===== src/rtl/hub75_capture.sv =====
// HUB75 receive-side capture: oversamples the panel pins, rebuilds each latched row pair
// into a ready/valid pixel stream. Define HUB75_CAPTURE_ERR_EN to include the sticky error flags.
module hub75_capture #(
  parameter int NUM_ROWS    = 32,
  parameter int NUM_COLS    = 64,
  parameter int SYNC_STAGES = 2
) (
  input  logic                        clk_in,
  input  logic                        n_reset_in,
  input  logic                        bit_clk_in,
  input  logic                        latch_in,
  input  logic                        output_enable_in,
  input  logic [$clog2(NUM_ROWS)-2:0] addr_in,
  input  logic [2:0]                  rgb_top_in,
  input  logic [2:0]                  rgb_bot_in,
  output logic                        px_valid_out,
  input  logic                        px_ready_in,
  output logic [$clog2(NUM_ROWS)-1:0] px_row_out,
  output logic [$clog2(NUM_COLS)-1:0] px_col_out,
  output logic [2:0]                  px_rgb_out,
  output logic                        frame_done_out,
  input  logic                        clear_err_in,
  output logic                        col_err_out,
  output logic                        overrun_err_out,
  output logic                        blank_err_out
);

  localparam int ROW_W  = $clog2(NUM_ROWS);
  localparam int COL_W  = $clog2(NUM_COLS);
  localparam int ADDR_W = ROW_W - 1;
  localparam int BEATS  = 2 * NUM_COLS;
  localparam int BEAT_W = $clog2(BEATS + 1);
  localparam int CNT_W  = $clog2(NUM_COLS + 2);
  localparam int SYNC_W = 3 + ADDR_W + 6;

  typedef enum logic [0:0] {
    ST_IDLE = 1'b0,
    ST_DUMP = 1'b1
  } state_t;

  logic [SYNC_W-1:0] pins_s;
  logic [SYNC_W-1:0] sync_r [SYNC_STAGES];
  logic              bclk_s;
  logic              latch_s;
  logic              oe_s;
  logic [ADDR_W-1:0] addr_s;
  logic [2:0]        top_s;
  logic [2:0]        bot_s;

  logic              bclk_q_r;
  logic              latch_q_r;
  logic              bit_rise_r;
  logic              latch_rise_r;
  logic              oe_d_r;
  logic [ADDR_W-1:0] addr_d_r;
  logic [2:0]        top_d_r;
  logic [2:0]        bot_d_r;

  logic [2:0]        shift_top_r [NUM_COLS];
  logic [2:0]        shift_bot_r [NUM_COLS];
  logic [2:0]        hold_top_r  [NUM_COLS];
  logic [2:0]        hold_bot_r  [NUM_COLS];
  logic [CNT_W-1:0]  bit_cnt_r;
  logic [ADDR_W-1:0] row_base_r;
  logic [BEAT_W-1:0] beat_r;

  state_t            state_r;
  state_t            state_nx_s;
  logic              capture_s;
  logic              issue_s;
  logic              accept_s;
  logic              done_s;
  logic [COL_W-1:0]  issue_col_s;
  logic              issue_half_s;
  logic [2:0]        issue_rgb_s;

  logic              px_valid_r;
  logic [ROW_W-1:0]  px_row_r;
  logic [COL_W-1:0]  px_col_r;
  logic [2:0]        px_rgb_r;
  logic              px_last_frame_r;
  logic              frame_done_r;

  assign pins_s = {bit_clk_in, latch_in, output_enable_in, addr_in, rgb_top_in, rgb_bot_in};
  assign {bclk_s, latch_s, oe_s, addr_s, top_s, bot_s} = sync_r[SYNC_STAGES-1];

  // Synchronize every panel pin through an equal-depth chain so clock and data stay aligned
  always_ff @(posedge clk_in or negedge n_reset_in) begin
    if (!n_reset_in) begin
      for (int i = 0; i < SYNC_STAGES; i++) sync_r[i] <= '0;
    end else begin
      sync_r[0] <= pins_s;
      for (int i = 1; i < SYNC_STAGES; i++) sync_r[i] <= sync_r[i-1];
    end
  end

  // Edge detect stage; data, OE and address are delayed alongside so events see aligned values
  always_ff @(posedge clk_in or negedge n_reset_in) begin
    if (!n_reset_in) begin
      bclk_q_r     <= 1'b0;
      latch_q_r    <= 1'b0;
      bit_rise_r   <= 1'b0;
      latch_rise_r <= 1'b0;
      oe_d_r       <= 1'b0;
      addr_d_r     <= '0;
      top_d_r      <= 3'b000;
      bot_d_r      <= 3'b000;
    end else begin
      bclk_q_r     <= bclk_s;
      latch_q_r    <= latch_s;
      bit_rise_r   <= bclk_s & ~bclk_q_r;
      latch_rise_r <= latch_s & ~latch_q_r;
      oe_d_r       <= oe_s;
      addr_d_r     <= addr_s;
      top_d_r      <= top_s;
      bot_d_r      <= bot_s;
    end
  end

  // Column shift registers: new bit enters at the far end, so the first bit lands at column 0
  always_ff @(posedge clk_in or negedge n_reset_in) begin
    if (!n_reset_in) begin
      for (int i = 0; i < NUM_COLS; i++) begin
        shift_top_r[i] <= 3'b000;
        shift_bot_r[i] <= 3'b000;
      end
    end else if (bit_rise_r) begin
      for (int i = 0; i < NUM_COLS - 1; i++) begin
        shift_top_r[i] <= shift_top_r[i+1];
        shift_bot_r[i] <= shift_bot_r[i+1];
      end
      shift_top_r[NUM_COLS-1] <= top_d_r;
      shift_bot_r[NUM_COLS-1] <= bot_d_r;
    end
  end

  // Bit counter: cleared by any latch, saturates one past the expected width
  always_ff @(posedge clk_in or negedge n_reset_in) begin
    if (!n_reset_in) begin
      bit_cnt_r <= '0;
    end else if (latch_rise_r) begin
      bit_cnt_r <= bit_rise_r ? CNT_W'(1) : CNT_W'(0);
    end else if (bit_rise_r && (bit_cnt_r != CNT_W'(NUM_COLS + 1))) begin
      bit_cnt_r <= bit_cnt_r + CNT_W'(1);
    end
  end

  assign capture_s = latch_rise_r && (state_r == ST_IDLE);
  assign accept_s  = px_valid_r && px_ready_in;
  assign issue_s   = (state_r == ST_DUMP) && (beat_r != BEAT_W'(BEATS)) && (!px_valid_r || px_ready_in);
  assign done_s    = (state_r == ST_DUMP) && (beat_r == BEAT_W'(BEATS)) && accept_s;

  // FSM state register
  always_ff @(posedge clk_in or negedge n_reset_in) begin
    if (!n_reset_in) begin
      state_r <= ST_IDLE;
    end else begin
      state_r <= state_nx_s;
    end
  end

  // FSM next state: DUMP lasts until the final beat has left the output register
  always_comb begin
    state_nx_s = state_r;
    case (state_r)
      ST_IDLE: begin
        if (capture_s) state_nx_s = ST_DUMP;
        else           state_nx_s = ST_IDLE;
      end
      ST_DUMP: begin
        if (done_s) state_nx_s = ST_IDLE;
        else        state_nx_s = ST_DUMP;
      end
      default: state_nx_s = ST_IDLE;
    endcase
  end

  // Beat payload selection: first half of the beats is the top buffer, second half the bottom
  always_comb begin
    issue_col_s  = beat_r[COL_W-1:0];
    issue_half_s = beat_r[COL_W];
    if (issue_half_s) issue_rgb_s = hold_bot_r[issue_col_s];
    else              issue_rgb_s = hold_top_r[issue_col_s];
  end

  // Holding buffer and row base are written only when a latch is accepted from IDLE
  always_ff @(posedge clk_in or negedge n_reset_in) begin
    if (!n_reset_in) begin
      for (int i = 0; i < NUM_COLS; i++) begin
        hold_top_r[i] <= 3'b000;
        hold_bot_r[i] <= 3'b000;
      end
      row_base_r <= '0;
    end else if (capture_s) begin
      for (int i = 0; i < NUM_COLS; i++) begin
        hold_top_r[i] <= shift_top_r[i];
        hold_bot_r[i] <= shift_bot_r[i];
      end
      row_base_r <= addr_d_r;
    end
  end

  // Beat index advances each time a beat moves into the output register
  always_ff @(posedge clk_in or negedge n_reset_in) begin
    if (!n_reset_in) begin
      beat_r <= '0;
    end else if (capture_s) begin
      beat_r <= '0;
    end else if (issue_s) begin
      beat_r <= beat_r + BEAT_W'(1);
    end
  end

  // Registered output beat; payload holds while stalled
  always_ff @(posedge clk_in or negedge n_reset_in) begin
    if (!n_reset_in) begin
      px_valid_r      <= 1'b0;
      px_row_r        <= '0;
      px_col_r        <= '0;
      px_rgb_r        <= 3'b000;
      px_last_frame_r <= 1'b0;
      frame_done_r    <= 1'b0;
    end else begin
      frame_done_r <= accept_s && px_last_frame_r;
      if (issue_s) begin
        px_valid_r      <= 1'b1;
        px_row_r        <= {issue_half_s, row_base_r};
        px_col_r        <= issue_col_s;
        px_rgb_r        <= issue_rgb_s;
        px_last_frame_r <= (beat_r == BEAT_W'(BEATS - 1)) &&
                           (row_base_r == ADDR_W'(NUM_ROWS / 2 - 1));
      end else if (accept_s) begin
        px_valid_r      <= 1'b0;
        px_last_frame_r <= 1'b0;
      end
    end
  end

  assign px_valid_out   = px_valid_r;
  assign px_row_out     = px_row_r;
  assign px_col_out     = px_col_r;
  assign px_rgb_out     = px_rgb_r;
  assign frame_done_out = frame_done_r;

`ifdef HUB75_CAPTURE_ERR_EN
  logic overrun_s;
  logic col_err_r;
  logic overrun_err_r;
  logic blank_err_r;

  assign overrun_s = latch_rise_r && (state_r == ST_DUMP);

  // Sticky error flags; a set in the same cycle as a clear takes priority
  always_ff @(posedge clk_in or negedge n_reset_in) begin
    if (!n_reset_in) begin
      col_err_r     <= 1'b0;
      overrun_err_r <= 1'b0;
      blank_err_r   <= 1'b0;
    end else begin
      if (capture_s && (bit_cnt_r != CNT_W'(NUM_COLS))) col_err_r <= 1'b1;
      else if (clear_err_in)                             col_err_r <= 1'b0;

      if (overrun_s)         overrun_err_r <= 1'b1;
      else if (clear_err_in) overrun_err_r <= 1'b0;

      if (capture_s && !oe_d_r) blank_err_r <= 1'b1;
      else if (clear_err_in)    blank_err_r <= 1'b0;
    end
  end

  assign col_err_out     = col_err_r;
  assign overrun_err_out = overrun_err_r;
  assign blank_err_out   = blank_err_r;
`else
  logic unused_err_s;

  assign unused_err_s    = clear_err_in ^ oe_d_r;
  assign col_err_out     = 1'b0;
  assign overrun_err_out = 1'b0;
  assign blank_err_out   = 1'b0;
`endif

endmodule


===== config.mk =====
export PLATFORM = asap7
export DESIGN_NAME = hub75_capture
export DESIGN_NICKNAME = d
export VERILOG_FILES = /design/src/rtl/hub75_capture.sv
export SDC_FILE = /design/constraint.sdc
export NUM_CORES = 1
export LEC_CHECK = 0
export ABC_AREA = 1
export BUFFER_PORTS_ARGS = -buffer_cell BUFx2_ASAP7_75t_R
export CAP_MARGIN = 20
export CORE_MARGIN = 1.2
export CORE_UTILIZATION = 63
export CORNER = BC
export DETAILED_ROUTE_END_ITERATION = 12
export GPL_TIMING_DRIVEN = 0
export PLACE_DENSITY = 0.8
export SLEW_MARGIN = 20
export SYNTH_ARGS = -nofsm -noshare
export SYNTH_HDL_FRONTEND = slang
export SYNTH_SLANG_ARGS = --single-unit

===== constraint.sdc =====
# times in ps, capacitances in fF
create_clock -name clk_in -period 285 [get_ports clk_in]
set_input_delay 0 -clock clk_in [delete_from_list [all_inputs] [get_ports clk_in]]
set_output_delay 0 -clock clk_in [all_outputs]
set_load 3 [all_outputs]

Word level (Yosys, flattened, before mapping) --
Cells that the tools add are included.
Operators by class: reductions and logical operators 12, bitwise gates (word level) 6, $add $sub $neg 1, magnitude comparators 1, equal/unequal tests 4, multiplexer cells 15
Operator list (count):
- 3-bit binary-select mux with 6-bit select | 2
- 8-bit two-way mux | 2
- 3-bit two-way mux | 5
- 8-bit by 1-bit adder with 8-bit output, second input constant | 1
- 8-bit by 7-bit == test with 1-bit output, second input constant | 1
- 8-bit == test, second input constant | 1
- 1-bit logical AND | 8
- 8-bit inequality test, second input constant | 1
- 7-bit >= comparator, second input constant | 1
- 6-bit inverter with 7-bit output | 1
- 1-bit two-way mux | 5
- 4-bit == test, second input constant | 1
- 2-bit nonzero test | 2
- 1-bit inverter | 3
- 1-bit AND | 2
- 1-bit case mux with 2 select lines | 1
- 1-bit logical NOT | 1
- 1-bit logical OR | 1
Word-level totals: output and inout bits 19, register bits after elaboration 838, word-level logic and storage cells 313

Logic depth before layout (Yosys ltp) --
Gate-level depths: netlist (run 1).
depth in word-level cells 5, depth in mapped cells 11, gate-level depth less buffers 9

Worst setup path before layout (run 1) --
OpenSTA, ideal clock, no wires.
kind flip-flop to flip-flop, from register beat_r[5], to register beat_r[1], arrival 191.5 ps, library setup time 14.7 ps, path buffers 2, stages on the path, launching flop included 10, path slack 78.8 ps, cell sequence DFFASRHQNx1 -> BUFx6f -> AND2x4 -> AND3x1 -> AO21x2 -> NOR2x2 -> BUFx6f -> INVx3 -> OA21x2 -> OA21x2
On the way: cells in the longest elaborated chain, start to end 4
RTL lines:
- start, declared | line 65 | logic [BEAT_W-1:0] beat_r;
- start signal, assigned | line 210 | beat_r <= beat_r + BEAT_W'(1);
- 8-bit inequality test | line 150 | assign issue_s = (state_r == ST_DUMP) && (beat_r != BEAT_W'(BEATS)) && (!px_valid_r || px_ready_in);
- 1-bit logical AND (2 in series) | line 150
- 2-bit nonzero test (no line)
Every way passes these cells. A chain may end at the register's enable or synchronous reset.

Worst setup path after layout (run 1) --
from register beat_r[0], to register px_rgb_r[0], in the netlist px_rgb_out[0]
On the way: cells in the longest elaborated chain, start to end 5, elaborated cells between the ends (all ways) 11
RTL lines:
- 6-bit inverter with 7-bit output (implied by the code) | line 182, 183
- 3-bit binary-select mux with 6-bit select, on equally long branches | line 183, 182
- 3-bit two-way mux, on equally long branches (2 in series) | line 183, 182
- 3-bit two-way mux | line 182 | if (issue_half_s) issue_rgb_s = hold_bot_r[issue_col_s];
- end signal, assigned | line 229 | px_rgb_r <= issue_rgb_s;
- end, declared | line 80 | logic [2:0] px_rgb_r;
Several ways; a longest one is shown, not always the timed one. The select of a mux whose other input is x is not followed.

==> flow_metrics.env, run 1 <==
export IMPL_synth_cell_types=31
export IMPL_required_ps=350
export IMPL_setup_viol=0
export IMPL_finalHoldViolCount=0
export IMPL_synth_area_leaders="DFFASRHQNx1 (56%), AO21x1 (8.1%), NOR2x1 (7.8%)"
export IMPL_n_fill_cell=4604
export IMPL_seq_area_frac_synth=0.556
export IMPL_track_usage=0.167
export IMPL_slew_viol_final=0
export IMPL_gr_total_overflow=0
export IMPL_ant_nets=0
export IMPL_final_area_um2=647
export IMPL_syn_to_final_growth_pct=13.5
export IMPL_finalPower_mw=11.0
export IMPL_path_clk_slew_ps=15
export IMPL_remaining_drc_errors=0
export IMPL_htreeDepth=2
export IMPL_status="finished clean"
export IMPL_async_reset_ff_frac=1.00
export IMPL_dpl_cell_count=4826
export IMPL_die_area_um2=1050
export IMPL_worstSkewPairLatency_ps=81
export IMPL_dr_pass1_iters=4
export IMPL_final_util=0.725
export IMPL_rows=110
export IMPL_core_area_um2=892
export IMPL_end_kind="flop"
export IMPL_grt_pass1_vias=33300
export IMPL_syn_area_um2=570
export IMPL_postCtsSetupBuffers=0
export IMPL_top_layer_used="M7"
export IMPL_cp_cell_sequence="INVx1 -> BUFx2 -> BUFx2 -> AOI21x1 -> OAI21x1 -> NAND2x1 -> OAI21x1 -> NAND2x1 -> OAI21x1 -> NAND3x1"
export IMPL_rsz0062_at_grt="false"
export IMPL_holdCritPathClass="primary input to flop"
export IMPL_grt_pass1_wl_um=21200
export IMPL_critPathMaxFanout=10
export IMPL_cp_common_cell="OAI21x1"
export IMPL_critical_path_slowest_cell="DFFASRHQNx1"
export IMPL_netlist_instances=3673
export IMPL_portBuffers=30
export IMPL_tightest_slew_ps=234
export IMPL_io_pins=36
export IMPL_place_ws_ps=1.07
export IMPL_timing_critical_path_max_delay_family="buffers and inverters"
export IMPL_p_per_area_nw_per_um2=17100
export IMPL_globalplace_congestion=0.613
export IMPL_syn_area_per_cell_um2=0.155
export IMPL_wl_per_cell_um=2.94
export IMPL_fmax_mhz=3520
export IMPL_wl_m4_um=2570
export IMPL_synth_most_common_cell="DFFASRHQNx1"
export IMPL_wirelength_um=14700
export IMPL_die_w_um=32.5
export IMPL_vdd_drop_max_v=0.00893
export IMPL_first_iter_violations=1211
export IMPL_ys_seq_elements=836
export IMPL_startpoint_type="flop"
export IMPL_m2Wirelength_um=4440
export IMPL_cts_sinks=836
export IMPL_final_cell_count_no_fill=5017
export IMPL_die_h_um=32.5
export IMPL_power_leakage_nw=285
export IMPL_yosys_warnings=1
export IMPL_root_buffer="BUFx8"
export IMPL_drv_cap=0
export IMPL_fin_skew_ps=10.5
export IMPL_worstSetupPathType="flop to flop"
export IMPL_ys_flop_type="DFFASRHQNx1"
export IMPL_fin_crit_ps=284
export IMPL_start_util=0.639
export IMPL_vias_per_cell=7.81
export IMPL_yosys_area_top_type="DFFASRHQNx1"
export IMPL_dpl_cell_area_um2=620
export IMPL_cp_num_buf_inv=3
export IMPL_cts_tree="built"
export IMPL_maxSlewHeadroom=0.268
export IMPL_setup_tns_ps=0
export IMPL_whs_ps=9.74
export IMPL_vias=39200
export IMPL_antennaDiodeCount=0
export IMPL_multi_input_area_um2=220
export IMPL_arrival_ps=349
export IMPL_layout_drive_gt1_share=0.207
export IMPL_finalWorstSetupSlack_ps=0.962
export IMPL_cts_made_buffers=43
export IMPL_layout_nets=4723
export IMPL_dr_wl_m3_um=7270
export IMPL_period_share=0.997
export IMPL_synth_common_cells="DFFASRHQNx1 (836), AO21x1 (528), NOR2x1 (511)"
export IMPL_cts_path_max_buffers=3
export IMPL_grt_max_degree=94
export IMPL_synth_top_area_frac=0.556
export IMPL_dp_hpwl_um=9870
export IMPL_max_stage_delay_ps=52
export IMPL_seq_area_um2=317
report_power, final:
group	switching (mW)	total, mW	internal (mW)
clock network	1.61	3.28	1.66
registers	0.363	4.14	3.78
logic	2.31	3.61	1.30
layer usage:
metal,GRT usage,up-vias
M7,0.00276,-
M6,0.00100,10
M5,0.0303,30
M4,0.0564,313
M3,0.340,3817
M2,0.396,22000
M1,-,13000
layout by cell type (no fill, tap or decap), types with 4 or more instances in the layout:
cell,netlist,routed
DFFASRHQNx1,836,836
TIEHIx1,1,836
AO21x1,528,528
NOR2x1,511,510
BUFx2,232,373
INVx1,288,288
NAND2x1,281,281
AOI21x1,266,266
AND2x2,265,265
OA21x2,209,209
OAI21x1,140,140
AOI211x1,51,51
BUFx16f,0,49
BUFx3,18,19
BUFx8,0,13
AND3x1,9,9
OR2x2,9,9
BUFx12,0,7
INVx3,1,6
INVx5,0,6
INVx4,0,6
NAND3x1,4,4
tightest hold or removal path, delay by kind of cell:
family | cells | cell delay, ps
buf+inv | 7 | 87
simple gates | 1 | 13
registers in the layout, summed over array words and instances (netlist names), 3 cells and up:
register and count:
addr_s 4, px_row_out 5, bot_s 3, row_base_r 4, addr_d_r 4, shift_top_r 192
shift_bot_r 192, bot_d_r 3, hold_bot_r 192, sync_r 15, hold_top_r 192, px_rgb_out 3
px_col_out 6, top_d_r 3, beat_r 8
repair_timing:
| item | CTS | global route |
|---|---|---|
| endpoints found under the setup margin | 1 | 1 |
| hold buffers | 111 | 0 |
| endpoints found under the hold margin | 285 | 0 |
logic make-up (layout without fill, tap and decap cells):
logic type	count (synthesis)	after routing	share of synthesized area
AND/OR/NAND/NOR	1086	1086	0.168
flip-flops	836	836	0.556
other	2	839	0.000154
AO/OA/AOI/OAI	1199	1199	0.218
buffers and inverters	550	781	0.0570
path summary, 6_finish.rpt:
check / start / to / slack [ps] / cells past startpoint
setup / recovery: beat_r[0] / px_rgb_out[0] / 1 / 10
hold reg to reg: sync_r[24] / latch_s / 26 / 1
hold / removal: px_ready_in / frame_done_out / 10 / 8
max in group asynchronous: n_reset_in / hold_bot_r[117] / 25 / 12
setup reg to reg: beat_r[0] / px_rgb_out[0] / 1 / 10
min in group asynchronous: n_reset_in / shift_top_r[131] / 11 / 8
cell type report:
cell class | instances | area share
Inverter | 292 | 0.0199
Multi-Input combinational cell | 2285 | 0.340
Timing Repair Buffer | 151 | 0.0212
Tie cell | 839 | 0.0567
Sequential cell | 836 | 0.490
Tap cell | 276 | 0.0124
Buffer | 258 | 0.0303
Clock inverter | 20 | 0.00368
Clock buffer | 60 | 0.0252
Power figures use the tool's default switching activity.
==> run 2: changes to the inputs <==
--- a/config.mk
+++ b/config.mk
@@ -9,12 +9,12 @@
 export BUFFER_PORTS_ARGS = -buffer_cell BUFx2_ASAP7_75t_R
 export CAP_MARGIN = 20
 export CORE_MARGIN = 1.2
-export CORE_UTILIZATION = 63
+export CORE_UTILIZATION = 57
 export CORNER = BC
 export DETAILED_ROUTE_END_ITERATION = 12
 export GPL_TIMING_DRIVEN = 0
-export PLACE_DENSITY = 0.8
-export SLEW_MARGIN = 20
+export PLACE_DENSITY = 0.76
+export SLEW_MARGIN = 25
 export SYNTH_ARGS = -nofsm -noshare
 export SYNTH_HDL_FRONTEND = slang
 export SYNTH_SLANG_ARGS = --single-unit
==> constraint.sdc (replaced) <==
# times in ps, capacitances in fF
create_clock -name clk_in -period 240 [get_ports clk_in]
set_input_delay 0 -clock clk_in [delete_from_list [all_inputs] [get_ports clk_in]]
set_output_delay 0 -clock clk_in [all_outputs]
set_load 3 [all_outputs]
==> run 2 against run 1 <==
Effect of this change: the flow now finishes with violations (hold timing, setup timing); highest routed layer is now M6; first-iteration DRC count shrank 14%; worst setup slack lost 16 ps; worst hold slack lost 13 ps; sequential power grew 19%; combinational power grew 23%; critical path type unchanged; clock power grew 19%.
==> flow_metrics.env, run 2 (synthesis results as in run 1) <==
export IMPL_status="finished, violations left"
export IMPL_violations="hold timing, setup timing"
export IMPL_die_area_um2=1160
export IMPL_first_iter_violations=1046
export IMPL_die_h_um=34.0
export IMPL_drv_cap=0
export IMPL_setup_viol=91
export IMPL_htreeDepth=2
export IMPL_antennaDiodeCount=0
export IMPL_finalHoldViolCount=2
export IMPL_p_seq_frac=0.371
export IMPL_wirelength_um=15000
export IMPL_ant_nets=0
export IMPL_cp_common_cell="BUFx2"
export IMPL_worstSetupPathType="flop to flop"
export IMPL_end_kind="flop"
export IMPL_required_ps=300
export IMPL_dr_pass1_iters=4
export IMPL_grt_max_degree=108
export IMPL_cts_sinks=836
export IMPL_remaining_drc_errors=0
export IMPL_grt_pass1_wl_um=21300
export IMPL_dpl_cell_count=4840
export IMPL_power_leakage_nw=292
export IMPL_startpoint_type="flop"
export IMPL_layout_drive_gt1_share=0.211
export IMPL_slew_viol_final=0
export IMPL_timing_critical_path_max_delay_family="buffers and inverters"
export IMPL_cts_tree="built"
export IMPL_rr_worst_depth=7
export IMPL_path_clk_slew_ps=14
export IMPL_gr_total_overflow=0
export IMPL_layout_nets=4741
export IMPL_layout_common_cells="DFFASRHQNx1 (836), TIEHIx1 (836), AO21x1 (528)"
export IMPL_globalplace_congestion=0.621
export IMPL_worstSkewPairLatency_ps=81
export IMPL_dp_hpwl_um=9830
export IMPL_cts_path_max_buffers=3
export IMPL_period_share=1.06
export IMPL_net_switching_power_mw=5.10
export IMPL_portBuffers=30
export IMPL_swShare=0.384
export IMPL_rsz0062_at_grt="true"
export IMPL_syn_to_final_growth_pct=14.7
export IMPL_max_stage_delay_ps=56
export IMPL_cp_num_buf_inv=5
export IMPL_finalWorstSetupSlack_ps=-15.3
export IMPL_rows=116
export IMPL_vdd_drop_max_v=0.0114
export IMPL_io_pins=36
export IMPL_core_area_um2=988
export IMPL_whs_ps=-2.98
export IMPL_intPower_mw=8.17
export IMPL_cts_made_buffers=43
export IMPL_reg2reg_from="state_r"
export IMPL_tightest_slew_ps=249
export IMPL_finalPower_mw=13.3
export IMPL_maxSlewHeadroom=0.223
export IMPL_fin_crit_ps=255
export IMPL_r2r_slack_ps=-15
export IMPL_fin_skew_ps=9.42
export IMPL_cp_cell_sequence="INVx1 -> NOR2x1 -> BUFx2 -> INVx3 -> BUFx3 -> BUFx2 -> AOI21x1"
export IMPL_root_buffer="BUFx8"
export IMPL_start_util=0.577
export IMPL_grt_pass1_vias=33300
export IMPL_final_cell_count_no_fill=5048
export IMPL_vias_per_cell=7.69
export IMPL_p_per_area_nw_per_um2=20300
export IMPL_track_usage=0.153
export IMPL_die_w_um=34.0
export IMPL_critical_path_slowest_cell="DFFASRHQNx1"
export IMPL_critPathMaxFanout=10
export IMPL_fmax_mhz=3920
export IMPL_r2r_end="hold_bot_r[130]"
export IMPL_n_fill_cell=5192
export IMPL_vias=38800
export IMPL_arrival_ps=315
export IMPL_clkPwrFrac=0.293
export IMPL_final_util=0.661
export IMPL_wl_per_cell_um=2.96
export IMPL_holdCritPathClass="primary input to asynchronous set/reset pin"
export IMPL_pwr_share_comb=0.335
## run 2: cell count changes in the layout (fill, tap and decap cells not counted), moves of 5 or more
cell	before	now
BUFx6f	3	32
BUFx3	19	40
BUFx2	373	319
BUFx12f	1	11
BUFx4f	1	14
INVx5	6	1
## run 2: power by group through the flow
stage	Combinational, mW	Sequential [mW]	Clock [mW]
finish	4.45	4.92	3.89
global route	4.55	4.95	4.02
CTS	4.26	4.92	3.88
detailed placement	4.13	5.01	0
global placement	4.08	5.14	0
floorplan	3.21	4.94	0
## run 2: timing repair
item | 4_1_cts | 5_1_grt
resized for setup | 100 | 80
setup buffers | 4 | 5
hold buffers | 108 | 10
setup endpoints to repair | 156 | 248
pin swaps | 3 | 16
cloned | 1 | 3
hold endpoints to repair | 348 | 70
## run 2: worst max-delay path by stage
stage | from | endpoint | slack, ps | cells past startpoint
global placement | n_reset_in | shift_bot_r[86] | -883 | 1
global route | state_r | hold_bot_r[130] | -16 | 7
CTS | beat_r[0] | px_rgb_out[1] | -3 | 11
detailed placement | beat_r[3] | px_rgb_out[2] | -36 | 10
finish | state_r | hold_bot_r[130] | -15 | 7
floorplan | beat_r[5] | beat_r[1] | 34 | 9
## run 2: worst reg2reg max path, stage by stage (launching register included)
cell         delay, ps
DFFASRHQNx1         56
INVx1               14
NOR2x1              10
BUFx2               30
INVx3               21
BUFx3               26
BUFx2               62
AOI21x1             19
## run 2: cell type report
| cell class | count | area, um2 | area share |
|---|---|---|---|
| plain buffers | 258 | 24.2 | 0.0371 |
| clock buffers | 62 | 16.8 | 0.0257 |
| clock inverters | 16 | 1.63 | 0.00250 |
| inverters | 292 | 13.0 | 0.0199 |
| multi-input cells | 2285 | 220 | 0.337 |
| flip-flops and latches | 836 | 317 | 0.485 |
| well taps | 291 | 8.49 | 0.0130 |
| tie cells | 839 | 36.7 | 0.0562 |
| repair buffers | 169 | 15.0 | 0.0229 |
## run 2: routing by layer
layer / vias to the layer above / GRT usage / share of wire / wire length (um)
M7: - / 0 / 0 / 0
M6: 0 / 0 / 0.0019 / 29
M5: 16 / 0.0290 / 0.026 / 386
M4: 271 / 0.0599 / 0.17 / 2520
M3: 3463 / 0.311 / 0.50 / 7430
M2: 22000 / 0.355 / 0.31 / 4590
M1: 13000 / - / - / -
## run 2: through the flow
| stage | instance area, um2 | setup TNS (ps) | worst slack [ps] |
|---|---|---|---|
| after floorplan | 606 | 0 | 33.8 |
| after global placement | 617 | -674589 | -883 |
| after detailed placement | 620 | -1958 | -35.9 |
| after CTS | 649 | -3.26 | -3.26 |
| after global routing | 653 | -352 | -15.9 |
| final | 653 | -777 | -15.3 |
